Note: the PDK is modified. The flow below ran on ASAP7 with modified .lib files, in which the cells' delays, pin capacitances and power were randomly rescaled. The results are therefore not those of the original ASAP7. The other PDK files (.lef, .gds, wire RC) are unchanged.

### config.mk
export PLATFORM = asap7
export DESIGN_NAME = seq_mult_nbit
export DESIGN_NICKNAME = d
export VERILOG_FILES = /design/src/rtl/seq_mult_nbit_pkg.sv /design/src/rtl/seq_mult_nbit_adder.sv /design/src/rtl/seq_mult_nbit.sv
export SDC_FILE = /design/constraint.sdc
export NUM_CORES = 1
export LEC_CHECK = 0
export BUFFER_PORTS_ARGS = -buffer_cell BUFx2_ASAP7_75t_R
export CAP_MARGIN = 20
export CORE_MARGIN = 2
export CORE_UTILIZATION = 55
export CORNER = TC
export CTS_CLUSTER_DIAMETER = 50
export CTS_CLUSTER_SIZE = 28
export DETAILED_ROUTE_END_ITERATION = 10
export PLACE_DENSITY = 0.81
export SYNTH_ARGS = -nofsm -noshare
export SYNTH_HDL_FRONTEND = slang
export SYNTH_SLANG_ARGS = --single-unit
export TC_NLDM_LIB_FILES = /design/modified/asap7sc7p5t_AO_RVT_TT_nldm_211120.lib /design/modified/asap7sc7p5t_INVBUF_RVT_TT_nldm_220122.lib /design/modified/asap7sc7p5t_OA_RVT_TT_nldm_211120.lib /design/modified/asap7sc7p5t_SIMPLE_RVT_TT_nldm_211120.lib /design/modified/asap7sc7p5t_SEQ_RVT_TT_nldm_220123.lib
### constraint.sdc
# times in ps, capacitances in fF
create_clock -name clk -period 2120 [get_ports clk]
set_clock_uncertainty 10 [all_clocks]
set_input_delay 106 -clock clk [delete_from_list [all_inputs] [get_ports clk]]
set_output_delay 106 -clock clk [all_outputs]
set_load 10 [all_outputs]
### src/rtl/seq_mult_nbit_pkg.sv
// Shared types and constants for the sequential shift-and-add multiplier.
// State encoding and default operand width live here.
package seq_mult_nbit_pkg;

  localparam int DEF_N = 32;

  typedef enum logic [1:0] {
    IDLE = 2'd0,
    RUN  = 2'd1,
    DONE = 2'd2
  } state_t;

  function automatic int cnt_w(input int n);
    return $clog2(n) + 1;
  endfunction

endpackage

### src/rtl/seq_mult_nbit_adder.sv
// Ripple-carry N-bit adder used for the partial-product accumulate.
// Port names follow the classic A/B/Cin/Sum/Cout form.
module full_adder_nbit #(
  parameter int N = 32
) (
  input  logic [N-1:0] A,
  input  logic [N-1:0] B,
  input  logic         Cin,
  output logic [N-1:0] Sum,
  output logic         Cout
);

  logic [N:0] c;

  assign c[0] = Cin;

  for (genvar i = 0; i < N; i++) begin : g_bit
    assign Sum[i] = A[i] ^ B[i] ^ c[i];
    assign c[i+1] = (A[i] & B[i])
                  | (A[i] & c[i])
                  | (B[i] & c[i]);
  end

  assign Cout = c[N];

endmodule

### src/rtl/seq_mult_nbit.sv
// Unsigned N x N sequential multiplier, one multiplier bit per cycle.
// Accumulator {hi, lo} doubles as the product register.
module seq_mult_nbit
  import seq_mult_nbit_pkg::*;
#(
  parameter int N = DEF_N
) (
  input  logic           clk,
  input  logic           rst_n,
  input  logic           start,
  input  logic [N-1:0]   a,
  input  logic [N-1:0]   b,
  output logic           busy,
  output logic           done,
  output logic [2*N-1:0] product
);

  localparam int CW = cnt_w(N);

  state_t        state;
  logic [N-1:0]  mcand;
  logic [N-1:0]  hi;
  logic [N-1:0]  lo;
  logic [CW-1:0] cnt;

  logic [N-1:0]  sum;
  logic          cout;
  logic [N-1:0]  raw;
  logic          carry;

  full_adder_nbit #(.N(N)) u_add (
    .A    (hi),
    .B    (mcand),
    .Cin  (1'b0),
    .Sum  (sum),
    .Cout (cout)
  );

  always_comb begin
    raw   = hi;
    carry = 1'b0;
    if (lo[0]) begin
      raw   = sum;
      carry = cout;
    end
  end

  assign product = {hi, lo};

  always_ff @(posedge clk or negedge rst_n) begin
    if (!rst_n) begin
      state <= IDLE;
      mcand <= '0;
      hi    <= '0;
      lo    <= '0;
      cnt   <= '0;
      busy  <= 1'b0;
      done  <= 1'b0;
    end else begin
      case (state)
        IDLE, DONE: begin
          done <= 1'b0;
          if (start) begin
            mcand <= a;
            lo    <= b;
            hi    <= '0;
            cnt   <= CW'(N);
            busy  <= 1'b1;
            state <= RUN;
          end else begin
            busy  <= 1'b0;
            state <= IDLE;
          end
        end
        RUN: begin
          // Shift {carry, raw, lo} right by one.
          hi  <= {carry, raw[N-1:1]};
          lo  <= {raw[0], lo[N-1:1]};
          cnt <= cnt - 1'b1;
          if (cnt == CW'(1)) begin
            busy  <= 1'b0;
            done  <= 1'b1;
            state <= DONE;
          end
        end
        default: begin
          busy  <= 1'b0;
          done  <= 1'b0;
          state <= IDLE;
        end
      endcase
    end
  end

endmodule

### asap7_excerpts/config.mk
# Excerpt of asap7/config.mk
# The design's config.mk overrides what is set with ?=.
export DONT_USE_CELLS          = *x1p*_ASAP7* *xp*_ASAP7*
export DONT_USE_CELLS          += SDF* ICG*
export IO_PLACER_H             ?= M4
export IO_PLACER_V             ?= M5
export MIN_ROUTING_LAYER       ?= M2
export MIN_CLK_ROUTING_LAYER   ?= M4
export MAX_ROUTING_LAYER       ?= M7
### asap7_excerpts/tech.lef
# Excerpt of asap7/lef/asap7_tech_1x_201209.lef
LAYER M1
  TYPE ROUTING ;
  DIRECTION VERTICAL ;
  PITCH 0.036 ;
  WIDTH 0.018 ;
END M1
LAYER M2
  TYPE ROUTING ;
  DIRECTION HORIZONTAL ;
  WIDTH 0.018 ;
  PITCH 0.045 0.036 ;
END M2
LAYER M3
  TYPE ROUTING ;
  DIRECTION VERTICAL ;
  PITCH 0.036 ;
  WIDTH 0.018 ;
END M3
LAYER M4
  TYPE ROUTING ;
  DIRECTION HORIZONTAL ;
  PITCH 0.048 ;
  WIDTH 0.024 ;
END M4
LAYER M5
  TYPE ROUTING ;
  DIRECTION VERTICAL ;
  PITCH 0.048 ;
  WIDTH 0.024 ;
END M5
LAYER M6
  TYPE ROUTING ;
  DIRECTION HORIZONTAL ;
  PITCH 0.064 ;
  WIDTH 0.032 ;
END M6
LAYER M7
  TYPE ROUTING ;
  DIRECTION VERTICAL ;
  PITCH 0.064 ;
  WIDTH 0.032 ;
  TYPE ROUTING ;
  DIRECTION VERTICAL ;
END M7
# Excerpt of asap7/lef/asap7sc7p5t_28_R_1x_220121a.lef
SITE asap7sc7p5t
  CLASS CORE ;
  SIZE 0.054 BY 0.270 ;
END asap7sc7p5t
### asap7_excerpts/setRC.tcl
# Excerpt of asap7/setRC.tcl
# Resistance in kohm and capacitance in fF, per um of wire. Final timing uses extracted values instead.
set_layer_rc -layer M2 -resistance 4.62311E-02 -capacitance 1.84542E-01
set_layer_rc -layer M3 -resistance 3.63251E-02 -capacitance 1.53955E-01
set_layer_rc -layer M4 -resistance 2.03083E-02 -capacitance 1.89434E-01
set_layer_rc -layer M5 -resistance 1.93005E-02 -capacitance 1.71593E-01
set_layer_rc -layer M6 -resistance 1.18619E-02 -capacitance 1.76146E-01
set_layer_rc -layer M7 -resistance 1.25311E-02 -capacitance 1.47030E-01
set_wire_rc -signal -resistance 3.23151E-02 -capacitance 1.73323E-01
set_wire_rc -clock -resistance 5.13971E-02 -capacitance 1.44549E-01
### asap7_excerpts/modified/cells.lib
/* modified .lib: these are not the original PDK's values */
/* An excerpt, not the whole library; the values are the modified ones that the flow read. Cells:
   for some kinds of gate, the type with the most total area after synthesis of the first run. Some
   cells of the worst setup path after layout of the first run are included. Delay tables are given
   for some arcs of that path, cut to the rows and columns near its slews and loads. Of an arc's
   conditions, only those that set its delay on the path are kept. Further tables are examples, with
   their first few index points only. All files have the units and conditions of the first. Other
   cells, attributes and tables are omitted. */
/* /design/modified/asap7sc7p5t_AO_RVT_TT_nldm_211120.lib (modified) */
library (asap7sc7p5t_AO_RVT_TT_nldm_211120) {
  delay_model : table_lookup;
  capacitive_load_unit (1,ff);
  leakage_power_unit : "1pW";
  time_unit : "1ps";
  voltage_unit : "1V";
  nom_voltage : 0.7;
  lu_table_template (delay_template_7x7_x1) {
    variable_1 : input_net_transition;
    variable_2 : total_output_net_capacitance;
  }
  power_lut_template (power_template_7x7_x1) {
    variable_1 : input_transition_time;
    variable_2 : total_output_net_capacitance;
  }
  cell (AO221x1_ASAP7_75t_R) {
    area : 0.1458;
    leakage_power () {
      value : 111.427;
    }
    pin (Y) {
      direction : output;
      function : "(A1 * A2) + (B1 * B2) + (C)";
      timing () {
        related_pin : "A1";
        timing_sense : positive_unate;
        timing_type : combinational;
        cell_rise (delay_template_7x7_x1) {
          index_1 ("5, 10, 20");
          index_2 ("0.72, 1.44, 2.88");
          values ( \
            "34.071, 39.1346, 47.8162", \
            "35.9882, 41.0472, 49.7282", \
            "40.33, 45.4007, 54.0578" \
          );
        }
      }
      internal_power () {
        related_pin : "C";
        when : "(!A1 * !A2 * !B1 * !B2)";
        rise_power (power_template_7x7_x1) {
          index_1 ("5, 10, 20");
          index_2 ("0.72, 1.44");
          values ( \
            "0.0693171, 0.0721042", \
            "0.0676516, 0.0703192", \
            "0.0644122, 0.0663061" \
          );
        }
      }
    }
    pin (A1) {
      direction : input;
      capacitance : 0.448314;
    }
    pin (A2) {
      direction : input;
      capacitance : 0.415726;
    }
    pin (B1) {
      direction : input;
      capacitance : 0.491944;
    }
    pin (B2) {
      direction : input;
      capacitance : 0.460706;
    }
    pin (C) {
      direction : input;
      capacitance : 0.457575;
    }
  }
}
/* /design/modified/asap7sc7p5t_INVBUF_RVT_TT_nldm_220122.lib (modified) */
library (asap7sc7p5t_INVBUF_RVT_TT_nldm_211120) {
  lu_table_template (delay_template_7x7_x1) {
    variable_1 : input_net_transition;
    variable_2 : total_output_net_capacitance;
  }
  cell (BUFx2_ASAP7_75t_R) {
    area : 0.0729;
    leakage_power () {
      value : 193.725;
    }
    pin (Y) {
      direction : output;
      function : "A";
      timing () {
        related_pin : "A";
        timing_sense : positive_unate;
        timing_type : combinational;
        cell_rise (delay_template_7x7_x1) {
          index_1 ("5, 10, 20");
          index_2 ("1.44, 2.88, 5.76");
          values ( \
            "27.2512, 32.5866, 42.201", \
            "30.1117, 35.335, 45.1256", \
            "35.3102, 40.5689, 50.1408" \
          );
        }
      }
    }
    pin (A) {
      direction : input;
      capacitance : 0.448794;
    }
  }
  cell (INVx1_ASAP7_75t_R) {
    area : 0.04374;
    leakage_power () {
      value : 39.9039;
    }
    pin (Y) {
      direction : output;
      function : "!A";
      timing () {
        related_pin : "A";
        timing_sense : negative_unate;
        timing_type : combinational;
        cell_fall (delay_template_7x7_x1) {
          index_1 ("40, 80, 160");
          index_2 ("0.72, 1.44, 2.88");
          values ( \
            "20.3016, 27.2686, 37.6123", \
            "26.557, 36.2884, 50.7908", \
            "34.4533, 47.7955, 67.8792" \
          );
        }
      }
    }
    pin (A) {
      direction : input;
      capacitance : 0.539337;
    }
  }
}
/* /design/modified/asap7sc7p5t_OA_RVT_TT_nldm_211120.lib (modified) */
library (asap7sc7p5t_OA_RVT_TT_nldm_211120) {
  lu_table_template (delay_template_7x7_x1) {
    variable_1 : input_net_transition;
    variable_2 : total_output_net_capacitance;
  }
  cell (OAI21x1_ASAP7_75t_R) {
    area : 0.11664;
    pin (Y) {
      direction : output;
      function : "(!A1 * !A2) + (!B)";
      timing () {
        related_pin : "B";
        timing_sense : negative_unate;
        timing_type : combinational;
        when : "(!A1 * A2)";
        cell_rise (delay_template_7x7_x1) {
          index_1 ("10, 20, 40");
          index_2 ("0.72, 1.44");
          values ( \
            "11.1757, 13.5613", \
            "14.7888, 18.0465", \
            "19.6726, 24.3137" \
          );
        }
      }
    }
    pin (A1) {
      direction : input;
      capacitance : 1.31263;
    }
    pin (A2) {
      direction : input;
      capacitance : 1.12395;
    }
    pin (B) {
      direction : input;
      capacitance : 1.47581;
    }
  }
  cell (OAI22x1_ASAP7_75t_R) {
    area : 0.1458;
    leakage_power () {
      value : 235.765;
    }
    pin (Y) {
      direction : output;
      function : "(!A1 * !A2) + (!B1 * !B2)";
    }
    pin (A1) {
      direction : input;
      capacitance : 1.26292;
    }
    pin (A2) {
      direction : input;
      capacitance : 1.42568;
    }
    pin (B1) {
      direction : input;
      capacitance : 1.15492;
    }
    pin (B2) {
      direction : input;
      capacitance : 1.32371;
    }
  }
}
/* /design/modified/asap7sc7p5t_SIMPLE_RVT_TT_nldm_211120.lib (modified) */
library (asap7sc7p5t_SIMPLE_RVT_TT_nldm_211120) {
  lu_table_template (delay_template_7x7_x1) {
    variable_1 : input_net_transition;
    variable_2 : total_output_net_capacitance;
  }
  power_lut_template (power_template_7x7_x1) {
    variable_1 : input_transition_time;
    variable_2 : total_output_net_capacitance;
  }
  cell (AND2x2_ASAP7_75t_R) {
    area : 0.08748;
    leakage_power () {
      value : 187.233;
    }
    pin (Y) {
      direction : output;
      function : "(A * B)";
      timing () {
        related_pin : "A";
        timing_sense : positive_unate;
        timing_type : combinational;
        cell_rise (delay_template_7x7_x1) {
          index_1 ("5, 10");
          index_2 ("1.44, 2.88");
          values ( \
            "28.4513, 33.6977", \
            "30.2248, 35.4554" \
          );
        }
      }
    }
    pin (A) {
      direction : input;
      capacitance : 0.478493;
    }
    pin (B) {
      direction : input;
      capacitance : 0.521059;
    }
  }
  cell (FAx1_ASAP7_75t_R) {
    area : 0.20412;
    leakage_power () {
      value : 263.114;
    }
    pin (CON) {
      direction : output;
      function : "(!A * !B) + (!A * !CI) + (!B * !CI)";
      timing () {
        related_pin : "A";
        timing_sense : negative_unate;
        timing_type : combinational;
        when : "(!B * CI)";
        cell_fall (delay_template_7x7_x1) {
          index_1 ("40, 80");
          index_2 ("1.44, 2.88");
          values ( \
            "36.5747, 48.1431", \
            "45.8319, 59.1947" \
          );
        }
      }
    }
    pin (SN) {
      direction : output;
      function : "(A * B * !CI) + (A * !B * CI) + (!A * B * CI) + (!A * !B * !CI)";
    }
    pin (A) {
      direction : input;
      capacitance : 1.8635;
    }
    pin (B) {
      direction : input;
      capacitance : 2.03664;
    }
    pin (CI) {
      direction : input;
      capacitance : 1.52435;
    }
  }
  cell (NAND2x1_ASAP7_75t_R) {
    area : 0.08748;
    leakage_power () {
      value : 78.4625;
    }
    pin (Y) {
      direction : output;
      function : "(!A) + (!B)";
      timing () {
        related_pin : "A";
        timing_sense : negative_unate;
        timing_type : combinational;
        cell_rise (delay_template_7x7_x1) {
          index_1 ("5, 10");
          index_2 ("0.72, 1.44");
          values ( \
            "11.9337, 15.3425", \
            "13.9064, 17.4271" \
          );
        }
      }
    }
    pin (A) {
      direction : input;
      capacitance : 1.0793;
    }
    pin (B) {
      direction : input;
      capacitance : 1.07946;
    }
  }
  cell (NOR2x1_ASAP7_75t_R) {
    area : 0.08748;
    leakage_power () {
      value : 61.5471;
    }
    pin (Y) {
      direction : output;
      function : "(!A * !B)";
      timing () {
        related_pin : "A";
        timing_sense : negative_unate;
        timing_type : combinational;
        cell_rise (delay_template_7x7_x1) {
          index_1 ("5, 10, 20");
          index_2 ("0.72, 1.44");
          values ( \
            "9.8759, 12.8614", \
            "11.4759, 14.4849", \
            "14.0162, 17.3645" \
          );
        }
      }
      internal_power () {
        related_pin : "B";
        rise_power (power_template_7x7_x1) {
          index_1 ("5, 10, 20");
          index_2 ("0.72, 1.44");
          values ( \
            "0.19843, 0.202319", \
            "0.192139, 0.198123", \
            "0.18782, 0.191008" \
          );
        }
      }
    }
    pin (A) {
      direction : input;
      capacitance : 1.05143;
    }
    pin (B) {
      direction : input;
      capacitance : 1.06804;
    }
  }
  cell (OR3x1_ASAP7_75t_R) {
    area : 0.08748;
    leakage_power () {
      value : 98.7865;
    }
    pin (Y) {
      direction : output;
      function : "(A) + (B) + (C)";
      timing () {
        related_pin : "C";
        timing_sense : positive_unate;
        timing_type : combinational;
        cell_fall (delay_template_7x7_x1) {
          index_1 ("10, 20");
          index_2 ("1.44, 2.88");
          values ( \
            "49.9863, 59.0901", \
            "53.1741, 62.2402" \
          );
        }
      }
    }
    pin (A) {
      direction : input;
      capacitance : 0.550103;
    }
    pin (B) {
      direction : input;
      capacitance : 0.514348;
    }
    pin (C) {
      direction : input;
      capacitance : 0.514614;
    }
  }
  cell (TIEHIx1_ASAP7_75t_R) {
    area : 0.04374;
    leakage_power () {
      value : 0.850528;
    }
    pin (H) {
      direction : output;
      function : "1";
    }
  }
  cell (XNOR2x2_ASAP7_75t_R) {
    area : 0.16038;
    leakage_power () {
      value : 227.076;
    }
    pin (Y) {
      direction : output;
      function : "(A * B) + (!A * !B)";
      timing () {
        related_pin : "A";
        timing_sense : positive_unate;
        timing_type : combinational;
        when : "B";
        cell_rise (delay_template_7x7_x1) {
          index_1 ("5, 10");
          index_2 ("1.44, 2.88, 5.76");
          values ( \
            "26.5895, 31.0768, 38.7831", \
            "27.9914, 32.4782, 40.1859" \
          );
        }
      }
    }
    pin (A) {
      direction : input;
      capacitance : 1.0991;
    }
    pin (B) {
      direction : input;
      capacitance : 1.06259;
    }
  }
}
/* /design/modified/asap7sc7p5t_SEQ_RVT_TT_nldm_220123.lib (modified) */
library (asap7sc7p5t_SEQ_RVT_TT_nldm_220123) {
  lu_table_template (delay_template_7x7) {
    variable_1 : input_net_transition;
    variable_2 : total_output_net_capacitance;
  }
  power_lut_template (passive_power_template_7x1) {
    variable_1 : input_transition_time;
  }
  cell (DFFASRHQNx1_ASAP7_75t_R) {
    area : 0.37908;
    leakage_power () {
      value : 380.893;
    }
    pin (QN) {
      direction : output;
      function : "IQN";
      timing () {
        related_pin : "CLK";
        timing_sense : non_unate;
        timing_type : rising_edge;
        cell_fall (delay_template_7x7) {
          index_1 ("40, 80, 160");
          index_2 ("0.72, 1.44, 2.88, 5.76");
          values ( \
            "65.5649, 71.6372, 81.0929, 95.0658", \
            "74.0918, 80.1841, 89.6425, 103.619", \
            "85.8094, 91.8556, 101.301, 115.278" \
          );
        }
      }
    }
    pin (CLK) {
      direction : input;
      capacitance : 0.583253;
      internal_power () {
        when : "(!D * !RESETN * !SETN * !QN)";
        rise_power (passive_power_template_7x1) {
          index_1 ("5, 10");
          values ( \
            "0.237642, 0.235056" \
          );
        }
      }
    }
    pin (D) {
      direction : input;
      capacitance : 0.707716;
    }
    pin (RESETN) {
      direction : input;
      capacitance : 0.932135;
    }
    pin (SETN) {
      direction : input;
      capacitance : 1.36011;
    }
    ff (IQN,IQNN) {
      clear : "!SETN";
      clocked_on : "CLK";
      next_state : "!D";
      preset : "!RESETN";
    }
  }
}
The following results are with the modified .lib, not the original.
==> Use of the excerpt's cells after synthesis of the first run <==
{ "synth_cells_by_type": {"columns": ["lib_cell", "count", "total_area_um2"], "rows": [
  ["DFFASRHQNx1", 104, 39.424],
  ["NOR2x1", 69, 6.036],
  ["AO221x1", 32, 4.666],
  ["OAI22x1", 29, 4.228],
  ["INVx1", 93, 4.068],
  ["XNOR2x2", 18, 2.887],
  ["FAx1", 13, 2.654],
  ["AND2x2", 30, 2.624],
  ["BUFx2", 23, 1.677],
  ["OR3x1", 10, 0.875],
  ["NAND2x1", 7, 0.612],
  ["OAI21x1", 2, 0.233],
  ["TIEHIx1", 1, 0.044],
  ["other types (18)", 108, 12.160],
  ["total", 539, 82.187]
]} }

==> Slew, load and delay along the final worst setup path of the first run <==
Extracted parasitics: loads include the wires, and delays are computed at the effective capacitance, not at the whole load.
{ "layout_launch": {"path_type": "reg2reg", "launch_clock_arrival_ps": 111.4} }
{ "layout_arcs": {"columns": ["lib_cell", "arc", "edges", "input_wire_delay_ps", "in_slew_ps", "load_fF", "cell_delay_ps"], "rows": [
  ["DFFASRHQNx1", "CLK -> QN", "rise -> fall", 0.0, 50.1, 2.51, 80.8],
  ["INVx1", "A -> Y", "fall -> rise", 0.1, 37.5, 2.88, 41.8],
  ["FAx1", "A -> CON", "rise -> fall", 0.2, 51.2, 2.39, 47.0],
  ["MAJx2", "C -> Y", "fall -> fall", 0.2, 61.8, 2.29, 57.4],
  ["MAJx2", "C -> Y", "fall -> fall", 0.2, 21.1, 0.60, 39.6],
  ["INVx1", "A -> Y", "fall -> rise", 0.0, 13.3, 1.56, 20.3],
  ["FAx1", "CI -> CON", "rise -> fall", 0.1, 26.6, 0.62, 26.7],
  ["INVx1", "A -> Y", "fall -> rise", 0.0, 36.3, 1.60, 31.3],
  ["FAx1", "CI -> CON", "rise -> fall", 0.1, 36.1, 0.66, 30.5],
  ["INVx1", "A -> Y", "fall -> rise", 0.0, 36.8, 1.62, 31.6],
  ["FAx1", "CI -> CON", "rise -> fall", 0.1, 36.5, 2.23, 44.1],
  ["MAJx2", "C -> Y", "fall -> fall", 0.2, 58.5, 0.59, 50.9],
  ["[... 23 more ...]", null, null, null, null, null, null],
  ["FAx1", "CI -> CON", "rise -> fall", 0.1, 27.4, 2.20, 40.0],
  ["MAJx2", "C -> Y", "fall -> fall", 0.2, 58.3, 2.22, 56.3],
  ["MAJx2", "C -> Y", "fall -> fall", 0.1, 20.9, 0.78, 40.1],
  ["INVx1", "A -> Y", "fall -> rise", 0.1, 13.9, 1.61, 20.9],
  ["FAx1", "CI -> CON", "rise -> fall", 0.1, 27.5, 2.29, 40.7],
  ["MAJx2", "C -> Y", "fall -> fall", 0.2, 60.3, 2.38, 57.2],
  ["MAJx2", "C -> Y", "fall -> fall", 0.3, 21.6, 1.64, 43.2],
  ["FAx1", "CI -> CON", "fall -> rise", 0.1, 17.9, 1.87, 42.1],
  ["INVx1", "A -> Y", "rise -> fall", 0.1, 75.1, 1.18, 31.7],
  ["MAJx2", "C -> Y", "fall -> fall", 0.1, 36.5, 0.56, 44.8],
  ["OR3x1", "C -> Y", "fall -> fall", 0.0, 13.2, 1.55, 51.6],
  ["OAI21x1", "B -> Y", "fall -> rise", 0.1, 32.0, 0.89, 18.7]
]} }
{ "layout_path_end": {"arrival_ps": 1988.2, "required_ps": 2199.1, "path_slack_ps": 210.9} }

The following results are with the modified .lib, not the original.
==> results.tsv, run 1 <==
stage	metric	value	unit
worst_setup_path	Crit path required time	2199	ps
power_and_ir_drop	total net switching power	227	µW
power_and_ir_drop	switching part of the total power	0.540	
power_and_ir_drop	power share of the clock group	0.067	
sta	final setup vio count	0	
detailed_routing	M2 Wirelength	574	µm
worst_setup_path	Setup CP Type	reg2reg	
sta	Fin. Hold Viols	0	
yosys	top-area cell type share of the netlist area	0.480	
place	dpl hpwl	1.28	mm
power_and_ir_drop	VDD IR-drop max	1020	µV
worst_setup_path	CP peak stage delay	81	ps
detailed_routing	DR vias	5679	
detailed_routing	Wirelength per Cell	2.04	µm
grt	vias in the first global route	5343	
floorplan	Ports	133	
clock_network	Num CTS Buffers	9	
worst_setup_path	CP Max Fanout	3	
worst_setup_path	CP dominant cell by count	MAJx2	
worst_setup_path	CP Capture Type	register	
grt	largest net degree at the start of global routing	103	
place	port bufs	132	
detailed_routing	1st-iter DRT viols	204	
yosys	Unique masters post-synth	31	
cells_and_area	most common cell after layout, fill and taps aside	BUFx2	
cells_and_area	share of layout cells above drive strength 1	0.315	
worst_setup_path	delay-heaviest family, CP	adder cells	
power_and_ir_drop	P_int	193	µW
hold_path	HP Class	in2reg	
yosys	dominant cell type by area after synthesis	DFFASRHQNx1	
sta	Worst Tran Pin Value	289	ps
hold_path	Hold Path Origin	a[3]	
detailed_routing	Post-DRT Antenna Nets	0	
detailed_routing	DRC	0	
yosys	cell count after synthesis	539	
cells_and_area	# nets final	838	
sta	Max Fclk	524	MHz
clock_network	CTS Buffer Depth	2	
clock_network	clk slew on worst S/H paths	51	ps
cells_and_area	most frequent cells in the layout	BUFx2, DFFASRHQNx1, TIEHIx1	
clock_network	clock sinks	104	
sta	fin crit share	0.901	
yosys	sequential area share after synthesis	0.480	
floorplan	core footprint	144	µm²
worst_setup_path	worst path buffer plus inverter count	13	
grt	Overflow after GRT	0	
place	RD Place Congestion	0.581	
worst_setup_path	R2R Setup Slk	211	ps
yosys	Primary FF master, synth	DFFASRHQNx1	
cells_and_area	ant diodes	0	
floorplan	std cell rows	44	
clock_network	Root Buffer	BUFx4	
yosys	Mapped Area	82.2	µm²
sta	Slew Viols, Final	0	
sta	RSZ-0062 raised after global routing	false	
detailed_routing	Routed WL	1.73	mm
yosys	Mean Syn Cell Area	0.152	µm²
sta	Setup TNS Final	0	ps
clock_network	Clk Latency, worst-skew pair	112	ps
worst_setup_path	FF-to-FF path depth	46	
yosys	synth top area cells	DFFASRHQNx1, NOR2x1, AO221x1, AO21x1, OAI22x1	
clock_network	Post-CTS Setup Repair Bufs	0	
grt	Total GRT Usage	0.0800	
worst_setup_path	CP Depth	46	
floorplan	die width	16.2	µm
clock_network	TritonCTS clock tree	done	
flow_run	Max Cap Violations	0	
floorplan	die area	263	µm²
hold_path	hold path depth	2	
detailed_routing	Initial DRT Pass Iterations	4	
yosys	Warnings, synthesis	1	
worst_setup_path	WP data arrival	1988	ps
floorplan	Initial Util	0.569	
cells_and_area	final core utilization	0.679	
power_and_ir_drop	Comb pwr share	0.644	
clock_network	H-tree lvl count	3	
yosys	asr flop ratio synth	1.00	
detailed_routing	vias per std cell	6.68	
detailed_routing	wire length on M4	170	µm
power_and_ir_drop	power per standard cell area	4280	nW/µm²
yosys	Synth Register Bits	104	
detailed_routing	routed wl M3	870	µm
grt	global-route wire length before repair	2.74	mm
sta	Rel. slew slack	0.0955	
power_and_ir_drop	Pleak	68.1	nW
floorplan	Die Span Y	16.2	µm
cells_and_area	Area Overhead vs Synth	19.3	%
sta	final critical-path required period	1909	ps
run_status	outcome	complete, no violations	
worst_setup_path	CP max-delay cell	DFFASRHQNx1	
worst_setup_path	startpoint class of the critical path	register	
worst_setup_path	FF-to-FF End	hi[31]	
hold_path	WHS Endpoint	mcand[3]	
worst_setup_path	RR Startpoint	hi[1]	
power_and_ir_drop	Seq pwr share	0.289	
-- synth_stat cells, types with 3 or more instances --
cell,number
AND2x2,30
AND3x1,3
AND4x1,3
AO21x1,49
AO221x1,32
BUFx2,23
BUFx6f,5
DFFASRHQNx1,104
FAx1,13
INVx1,93
MAJx2,18
NAND2x1,7
NOR2x1,69
OA21x2,3
OAI22x1,29
OR3x1,10
XNOR2x2,18
XOR2x2,14
-- stage by stage --
step | instances | hold WS (ps) | setup slack (ps) | instance area [µm²] | total power [mW]
2_1_floorplan | 642 | 57.0 | 131 | 86.7 | 0.357
3_3_place_gp | 834 | 59.0 | 262 | 96.7 | 0.389
3_5_place_dp | 834 | 61.0 | 224 | 96.7 | 0.394
4_1_cts | 850 | 7.20 | 210 | 98.1 | 0.422
5_1_grt | 850 | 1.11 | 136 | 98.1 | 0.436
6_report | 850 | 11.2 | 211 | 98.1 | 0.420
-- repair_timing --
item / in CTS / in global routing
hold buffers: 1 / 0
endpoints found under the hold margin: 2 / 0
gates resized for setup: 0 / 0
-- power by group through the flow --
stage	Sequential, mW	Combinational, mW	Clock (mW)
6_report	0.121	0.271	0.0282
5_1_grt	0.124	0.281	0.0305
3_3_place_gp	0.122	0.267	0
2_1_floorplan	0.116	0.241	0
3_5_place_dp	0.123	0.271	0
4_1_cts	0.121	0.271	0.0287
-- layout make-up --
type,instances,area (µm²)
Sequential cell,104,39.4
Clock inverter,6,0.423
Clock buffer,9,0.919
Fill cell,744,46.3
Multi-Input combinational cell,308,35.8
Tap cell,88,2.57
Inverter,94,4.17
Timing Repair Buffer,137,10.3
Tie cell,104,4.55
-- worst max path at each step --
stage               start      to
floorplan           hi[1]  hi[30]
global placement    hi[1]  hi[30]
CTS                 hi[1]  hi[31]
global route        hi[1]  hi[31]
detailed placement  hi[1]  hi[30]
finish              hi[1]  hi[31]
-- flip-flops by register name, indices dropped and copies added, names as in the netlist --
| register | flops |
|---|---|
| done | 1 |
| lo | 32 |
| state | 1 |
| mcand | 32 |
| hi | 32 |
| cnt | 6 |
-- logic make-up (layout without fill, tap and decap cells) --
family / Yosys count / count (layout) / synth area share
AOI/OAI and AO/OA: 119 / 119 / 0.175
DFF: 104 / 104 / 0.480
and+or+nand+nor: 125 / 125 / 0.135
adders and majority gates: 31 / 31 / 0.0610
xor gates and xnor gates: 33 / 33 / 0.0646
other: 1 / 104 / 0.000532
buffers and inverters: 126 / 246 / 0.0848
-- per-layer routing --
| layer | part of all wire | vias up | track usage |
|---|---|---|---|
| M5 | 0.068 | 0 | 0.0320 |
| M3 | 0.50 | 337 | 0.165 |
| M6 | 0 | 0 | 0 |
| M7 | 0 | - | 0 |
| M1 | - | 2053 | - |
| M4 | 0.098 | 100 | 0.0371 |
| M2 | 0.33 | 3189 | 0.157 |
(Power assumes the default switching activity.)
==> run 2: changes to the inputs <==
--- a/config.mk
+++ b/config.mk
@@ -13,7 +13,7 @@
 export CTS_CLUSTER_DIAMETER = 50
 export CTS_CLUSTER_SIZE = 28
 export DETAILED_ROUTE_END_ITERATION = 10
-export PLACE_DENSITY = 0.81
+export PLACE_DENSITY = 0.92
 export SYNTH_ARGS = -nofsm -noshare
 export SYNTH_HDL_FRONTEND = slang
 export SYNTH_SLANG_ARGS = --single-unit
The following results are with the modified .lib, not the original.
==> run 2 against run 1 <==
- the run now ends with slew limit unresolved
- critical path depth did not move
- total power rose by 0.41%
- largest cell class unchanged
- wire length rose by 1.3%
- setup slack worse by 9.1 ps
- sequential power hardly changed
- register-to-register slack lost 9 ps
- sequential cell count is the same
- count of clock-buffer cells in the layout unchanged
- fmax down 0.47%
- die area unchanged
- hold slack got worse by 1.5 ps
- cell area increased by 0.12%
- critical endpoint unchanged
==> results.tsv, run 2 (synthesis gave the netlist of run 1 again) <==
stage	metric	value	unit
run_status	outcome	finished with violations	
run_status	failing checks	slew limit	
sta	Fin. Hold Viols	0	
grt	Overflow after GRT	0	
clock_network	post-cts repair resize count	0	
detailed_routing	DR vias	5753	
floorplan	Ports	133	
sta	fin crit share	0.905	
detailed_routing	Initial DRT Pass Iterations	7	
clock_network	Num CTS Buffers	9	
sta	final critical-path required period	1918	ps
place	RD Place Congestion	0.588	
clock_network	Clk Latency, worst-skew pair	114	ps
clock_network	clock sinks	104	
worst_setup_path	CP Capture Type	register	
cells_and_area	multi-input combinational cell area	35.8	µm²
power_and_ir_drop	power per standard cell area	4300	nW/µm²
sta	Slew Viols, Final	51	
cells_and_area	Register Area	39.4	µm²
sta	final setup vio count	0	
grt	vias in the first global route	5507	
detailed_routing	Routed WL	1.76	mm
place	dpl hpwl	1.31	mm
detailed_routing	DRC	0	
place	port bufs	132	
hold_path	HP Class	in2reg	
cells_and_area	Largest regs	hi (32), lo (32), mcand (32)	
power_and_ir_drop	Pleak	67.9	nW
detailed_routing	routed wl M3	881	µm
worst_setup_path	CP peak stage delay	82	ps
grt	largest net degree at the start of global routing	103	
sta	Max Fclk	521	MHz
sta	Fin Hold WS	9.66	ps
sta	RSZ-0062 raised after global routing	false	
floorplan	die area	263	µm²
power_and_ir_drop	VDD IR-drop max	1030	µV
detailed_routing	M2 Wirelength	539	µm
cells_and_area	ant diodes	0	
clock_network	H-tree lvl count	3	
cells_and_area	fillcell total	728	
cells_and_area	most frequent cells in the layout	BUFx2, DFFASRHQNx1, TIEHIx1	
floorplan	core footprint	144	µm²
worst_setup_path	Crit path required time	2198	ps
worst_setup_path	CP dominant cell by count	MAJx2	
grt	global-route wire length before repair	2.79	mm
clock_network	Root Buffer	BUFx4	
worst_setup_path	CP Max Fanout	3	
cells_and_area	# nets final	838	
worst_setup_path	CP max-delay cell	DFFASRHQNx1	
floorplan	Die Span Y	16.2	µm
floorplan	Initial Util	0.569	
detailed_routing	Post-DRT Antenna Nets	0	
cells_and_area	share of layout cells above drive strength 1	0.315	
floorplan	std cell rows	44	
detailed_routing	1st-iter DRT viols	229	
worst_setup_path	Setup CP Type	reg2reg	
cells_and_area	most common cell after layout, fill and taps aside	BUFx2	
grt	Total GRT Usage	0.0811	
cells_and_area	Area Overhead vs Synth	19.5	%
flow_run	Max Cap Violations	0	
sta	Rel. slew slack	-0.199	
clock_network	TritonCTS clock tree	done	
sta	Worst Tran Pin Value	384	ps
worst_setup_path	startpoint class of the critical path	register	
detailed_routing	wire length on M4	210	µm
sta	Setup TNS Final	0	ps
clock_network	# hold bufs at CTS	0	
worst_setup_path	WP data arrival	1996	ps
clock_network	clk slew on worst S/H paths	53	ps
detailed_routing	Wirelength per Cell	2.06	µm
clock_network	CTS Buffer Depth	2	
detailed_routing	vias per std cell	6.76	
floorplan	die width	16.2	µm
worst_setup_path	R2R Setup Slk	202	ps
clock_network	Post-CTS Setup Repair Bufs	0	
[run 2: changes by cell type in the layout (fill, tap and decap cells not counted), sizes merged]
cell / delta
CKINVDC: +1
[run 2: stage by stage]
stage	power (mW)	cell area, µm²	std cells	utilization	setup slack (ps)
after CTS	0.423	98.2	851	0.680	204
final	0.422	98.2	851	0.680	202
after floorplan	0.357	86.7	642	-	131
after global placement	0.389	96.6	835	0.669	259
after global routing	0.437	98.2	851	0.680	136
after detailed placement	0.395	96.6	835	0.669	213
[run 2: area by class of cell]
class / instances / area share
Sequential cell: 104 / 0.401
Multi-Input combinational cell: 308 / 0.364
Timing Repair Buffer: 137 / 0.103
Tie cell: 104 / 0.0463
Inverter: 94 / 0.0425
Tap cell: 88 / 0.0261
Clock buffer: 9 / 0.00935
Clock inverter: 7 / 0.00653
[run 2: worst max-delay path, delay by kind of cell, from the launching register on]
family | cells | cell delay [ps]
adder cells (fa/ha/maj) | 31 | 1379
buffers and inverters | 13 | 346
flip-flops | 1 | 82
AND/OR/NAND/NOR | 1 | 52
AO/OA/AOI/OAI | 1 | 19
[run 2: power by group]
group / switching [mW] / internal, mW
clock: 0.0212 / 0.00702
combinational: 0.175 / 0.0973
sequential: 0.0322 / 0.0895
total: 0.228 / 0.194
[run 2: worst paths after layout]
| check | start | endpoint | cells past startpoint |
|---|---|---|---|
| worst max-delay path | hi[1] | hi[31] | 46 |
| worst min-delay path | a[16] | mcand[16] | 2 |
| worst max register to register | hi[1] | hi[31] | 46 |
| worst min register to register | hi[8] | hi[8] | 1 |
| max in group asynchronous | rst_n | lo[5] | 2 |
| min in group asynchronous | rst_n | hi[8] | 1 |
[run 2: routing by layer]
| metal | up-vias | global-route usage | share of wire |
|---|---|---|---|
| M2 | 3131 | 0.159 | 0.31 |
| M6 | 0 | 0 | 0 |
| M4 | 110 | 0.0350 | 0.12 |
| M1 | 2054 | - | - |
| M3 | 456 | 0.168 | 0.50 |
| M7 | - | 0 | 0 |
| M5 | 2 | 0.0352 | 0.071 |
==> run 3: changes to the inputs <==
--- a/config.mk
+++ b/config.mk
@@ -8,12 +8,12 @@
 export BUFFER_PORTS_ARGS = -buffer_cell BUFx2_ASAP7_75t_R
 export CAP_MARGIN = 20
 export CORE_MARGIN = 2
-export CORE_UTILIZATION = 55
+export CORE_UTILIZATION = 40
 export CORNER = TC
 export CTS_CLUSTER_DIAMETER = 50
 export CTS_CLUSTER_SIZE = 28
 export DETAILED_ROUTE_END_ITERATION = 10
-export PLACE_DENSITY = 0.92
+export PLACE_DENSITY = 0.74
 export SYNTH_ARGS = -nofsm -noshare
 export SYNTH_HDL_FRONTEND = slang
 export SYNTH_SLANG_ARGS = --single-unit
The following results are with the modified .lib, not the original.
==> run 3 against run 2 <==
- the run now ends clean
- global-route usage is 1.7 points lower
- sequential share of layout area is 0.51 points lower
- critical path depth stayed put
- first-iteration DRC count is 15% lower
- wire length is 0.23% lower
- count of clock-buffer cells in the layout stayed put
- critical path type unchanged
- largest power group unchanged
- sequential cell count stayed put
- cell area is 1.3% higher
==> results.tsv, run 3 (synthesis gave the netlist of run 1 again) <==
stage	metric	value	unit
grt	Total GRT Usage	0.0639	
power_and_ir_drop	Comb pwr share	0.639	
worst_setup_path	CP max-delay cell	DFFASRHQNx1	
place	RD Place Congestion	0.532	
floorplan	core footprint	200	µm²
cells_and_area	# nets final	842	
cells_and_area	Area Overhead vs Synth	21.0	%
cells_and_area	share of layout cells above drive strength 1	0.321	
sta	Setup TNS Final	0	ps
clock_network	Post-CTS Setup Repair Bufs	0	
sta	Slew Viols, Final	0	
worst_setup_path	CP peak stage delay	82	ps
power_and_ir_drop	power per standard cell area	4240	nW/µm²
detailed_routing	Wirelength per Cell	2.01	µm
floorplan	die area	336	µm²
worst_setup_path	WP data arrival	1970	ps
clock_network	H-tree lvl count	3	
cells_and_area	most frequent cells in the layout	BUFx2, DFFASRHQNx1, TIEHIx1	
worst_setup_path	CP Capture Type	register	
clock_network	Num CTS Buffers	9	
clock_network	Root Buffer	BUFx4	
floorplan	Initial Util	0.411	
detailed_routing	DR vias	5600	
detailed_routing	1st-iter DRT viols	194	
sta	RSZ-0062 raised after global routing	false	
floorplan	Ports	133	
hold_path	HP Class	in2async	
sta	Worst Tran Pin Value	310	ps
sta	fin crit share	0.893	
cells_and_area	Largest regs	hi (32), lo (32), mcand (32)	
worst_setup_path	RR Startpoint	hi[1]	
floorplan	Die Span Y	18.3	µm
power_and_ir_drop	Seq pwr share	0.286	
place	dpl hpwl	1.27	mm
clock_network	clock sinks	104	
power_and_ir_drop	total net switching power	227	µW
worst_setup_path	CP Max Fanout	3	
run_status	outcome	complete, no violations	
power_and_ir_drop	Pleak	68.8	nW
sta	Fin Hold WS	5.71	ps
sta	Rel. slew slack	0.0307	
sta	Max Fclk	528	MHz
grt	Overflow after GRT	0	
grt	vias in the first global route	5277	
worst_setup_path	CP dominant cell by count	MAJx2	
worst_setup_path	Setup CP Type	reg2reg	
worst_setup_path	Worst Setup SP	hi[1]	
detailed_routing	vias per std cell	6.43	
grt	global-route wire length before repair	2.80	mm
power_and_ir_drop	switching part of the total power	0.539	
sta	Fin. Hold Viols	0	
clock_network	CTS Buffer Depth	2	
clock_network	TritonCTS clock tree	done	
clock_network	post-cts repair resize count	0	
sta	final setup vio count	0	
detailed_routing	Post-DRT Antenna Nets	0	
floorplan	die width	18.3	µm
clock_network	Clk Latency, worst-skew pair	114	ps
worst_setup_path	Crit path required time	2198	ps
place	port bufs	132	
power_and_ir_drop	VDD IR-drop max	1060	µV
cells_and_area	most common cell after layout, fill and taps aside	BUFx2	
detailed_routing	DRC	0	
worst_setup_path	FF-to-FF path depth	46	
power_and_ir_drop	power share of the clock group	0.075	
floorplan	std cell rows	52	
detailed_routing	Initial DRT Pass Iterations	4	
cells_and_area	ant diodes	0	
grt	largest net degree at the start of global routing	103	
power_and_ir_drop	P_int	194	µW
sta	final critical-path required period	1892	ps
clock_network	clk slew on worst S/H paths	57	ps
clock_network	# hold bufs at CTS	0	
flow_run	Max Cap Violations	0	
worst_setup_path	startpoint class of the critical path	register	
detailed_routing	Routed WL	1.75	mm
-- run 3: changes by cell type in the layout (fill, tap and decap cells not counted) --
cell,previous run,this run
INVx2,5,3
INVx8,0,1
INVx3,0,1
BUFx5,1,0
CKINVDCx8,0,1
BUFx6f,1,3
INVx1,94,92
BUFx3,4,2
INVx5,0,1
BUFx2,131,136
-- run 3: power by group through the flow --
stage / sequential [mW] / clock (mW) / combinational, mW
after floorplan: 0.116 / 0 / 0.241
after global placement: 0.123 / 0 / 0.269
after detailed placement: 0.123 / 0 / 0.271
after CTS: 0.121 / 0.0323 / 0.271
after global routing: 0.123 / 0.0341 / 0.282
final: 0.121 / 0.0315 / 0.269
-- run 3: final timing paths --
path | to | slack (ps)
max | hi[31] | 228
min | lo[7] | 6
max reg2reg | hi[31] | 228
min reg2reg | hi[11] | 59
max in group asynchronous | lo[16] | 1849
min in group clk | mcand[15] | 9
-- run 3: final cells by class --
cell class | instances | area [µm²]
fill | 1023 | 101
sequential | 104 | 39.4
multi-input combinational | 308 | 35.8
timing repair buffer | 141 | 10.5
tie | 104 | 4.55
inverter | 94 | 4.17
tap | 104 | 3.03
clock inverter | 7 | 1.08
clock buffer | 9 | 0.919
-- run 3: routing by layer --
metal	track usage	wire, µm	vias up
M1	-	-	2063
M2	0.137	636	3103
M3	0.121	822	326
M4	0.0259	164	106
M5	0.0315	129	2
M6	0	0	0
M7	0	0	-
-- run 3: critical path, delay by kind of cell, from the launching register on --
kind | cells | cell delay [ps]
AO/OA/AOI/OAI | 1 | 18
flip-flops | 1 | 82
adder cells (fa/ha/maj) | 31 | 1357
AND/OR/NAND/NOR | 1 | 52
buffers and inverters | 13 | 342
-- run 3: stage by stage --
stage | power, mW | area, µm² | instances | util | setup WS [ps]
2_1_floorplan | 0.357 | 86.7 | 642 | - | 131
3_3_place_gp | 0.392 | 97.1 | 850 | 0.485 | 251
3_5_place_dp | 0.393 | 97.1 | 850 | 0.485 | 234
4_1_cts | 0.425 | 99.1 | 866 | 0.495 | 223
5_1_grt | 0.439 | 99.5 | 871 | 0.497 | 150
6_report | 0.422 | 99.5 | 871 | 0.497 | 228
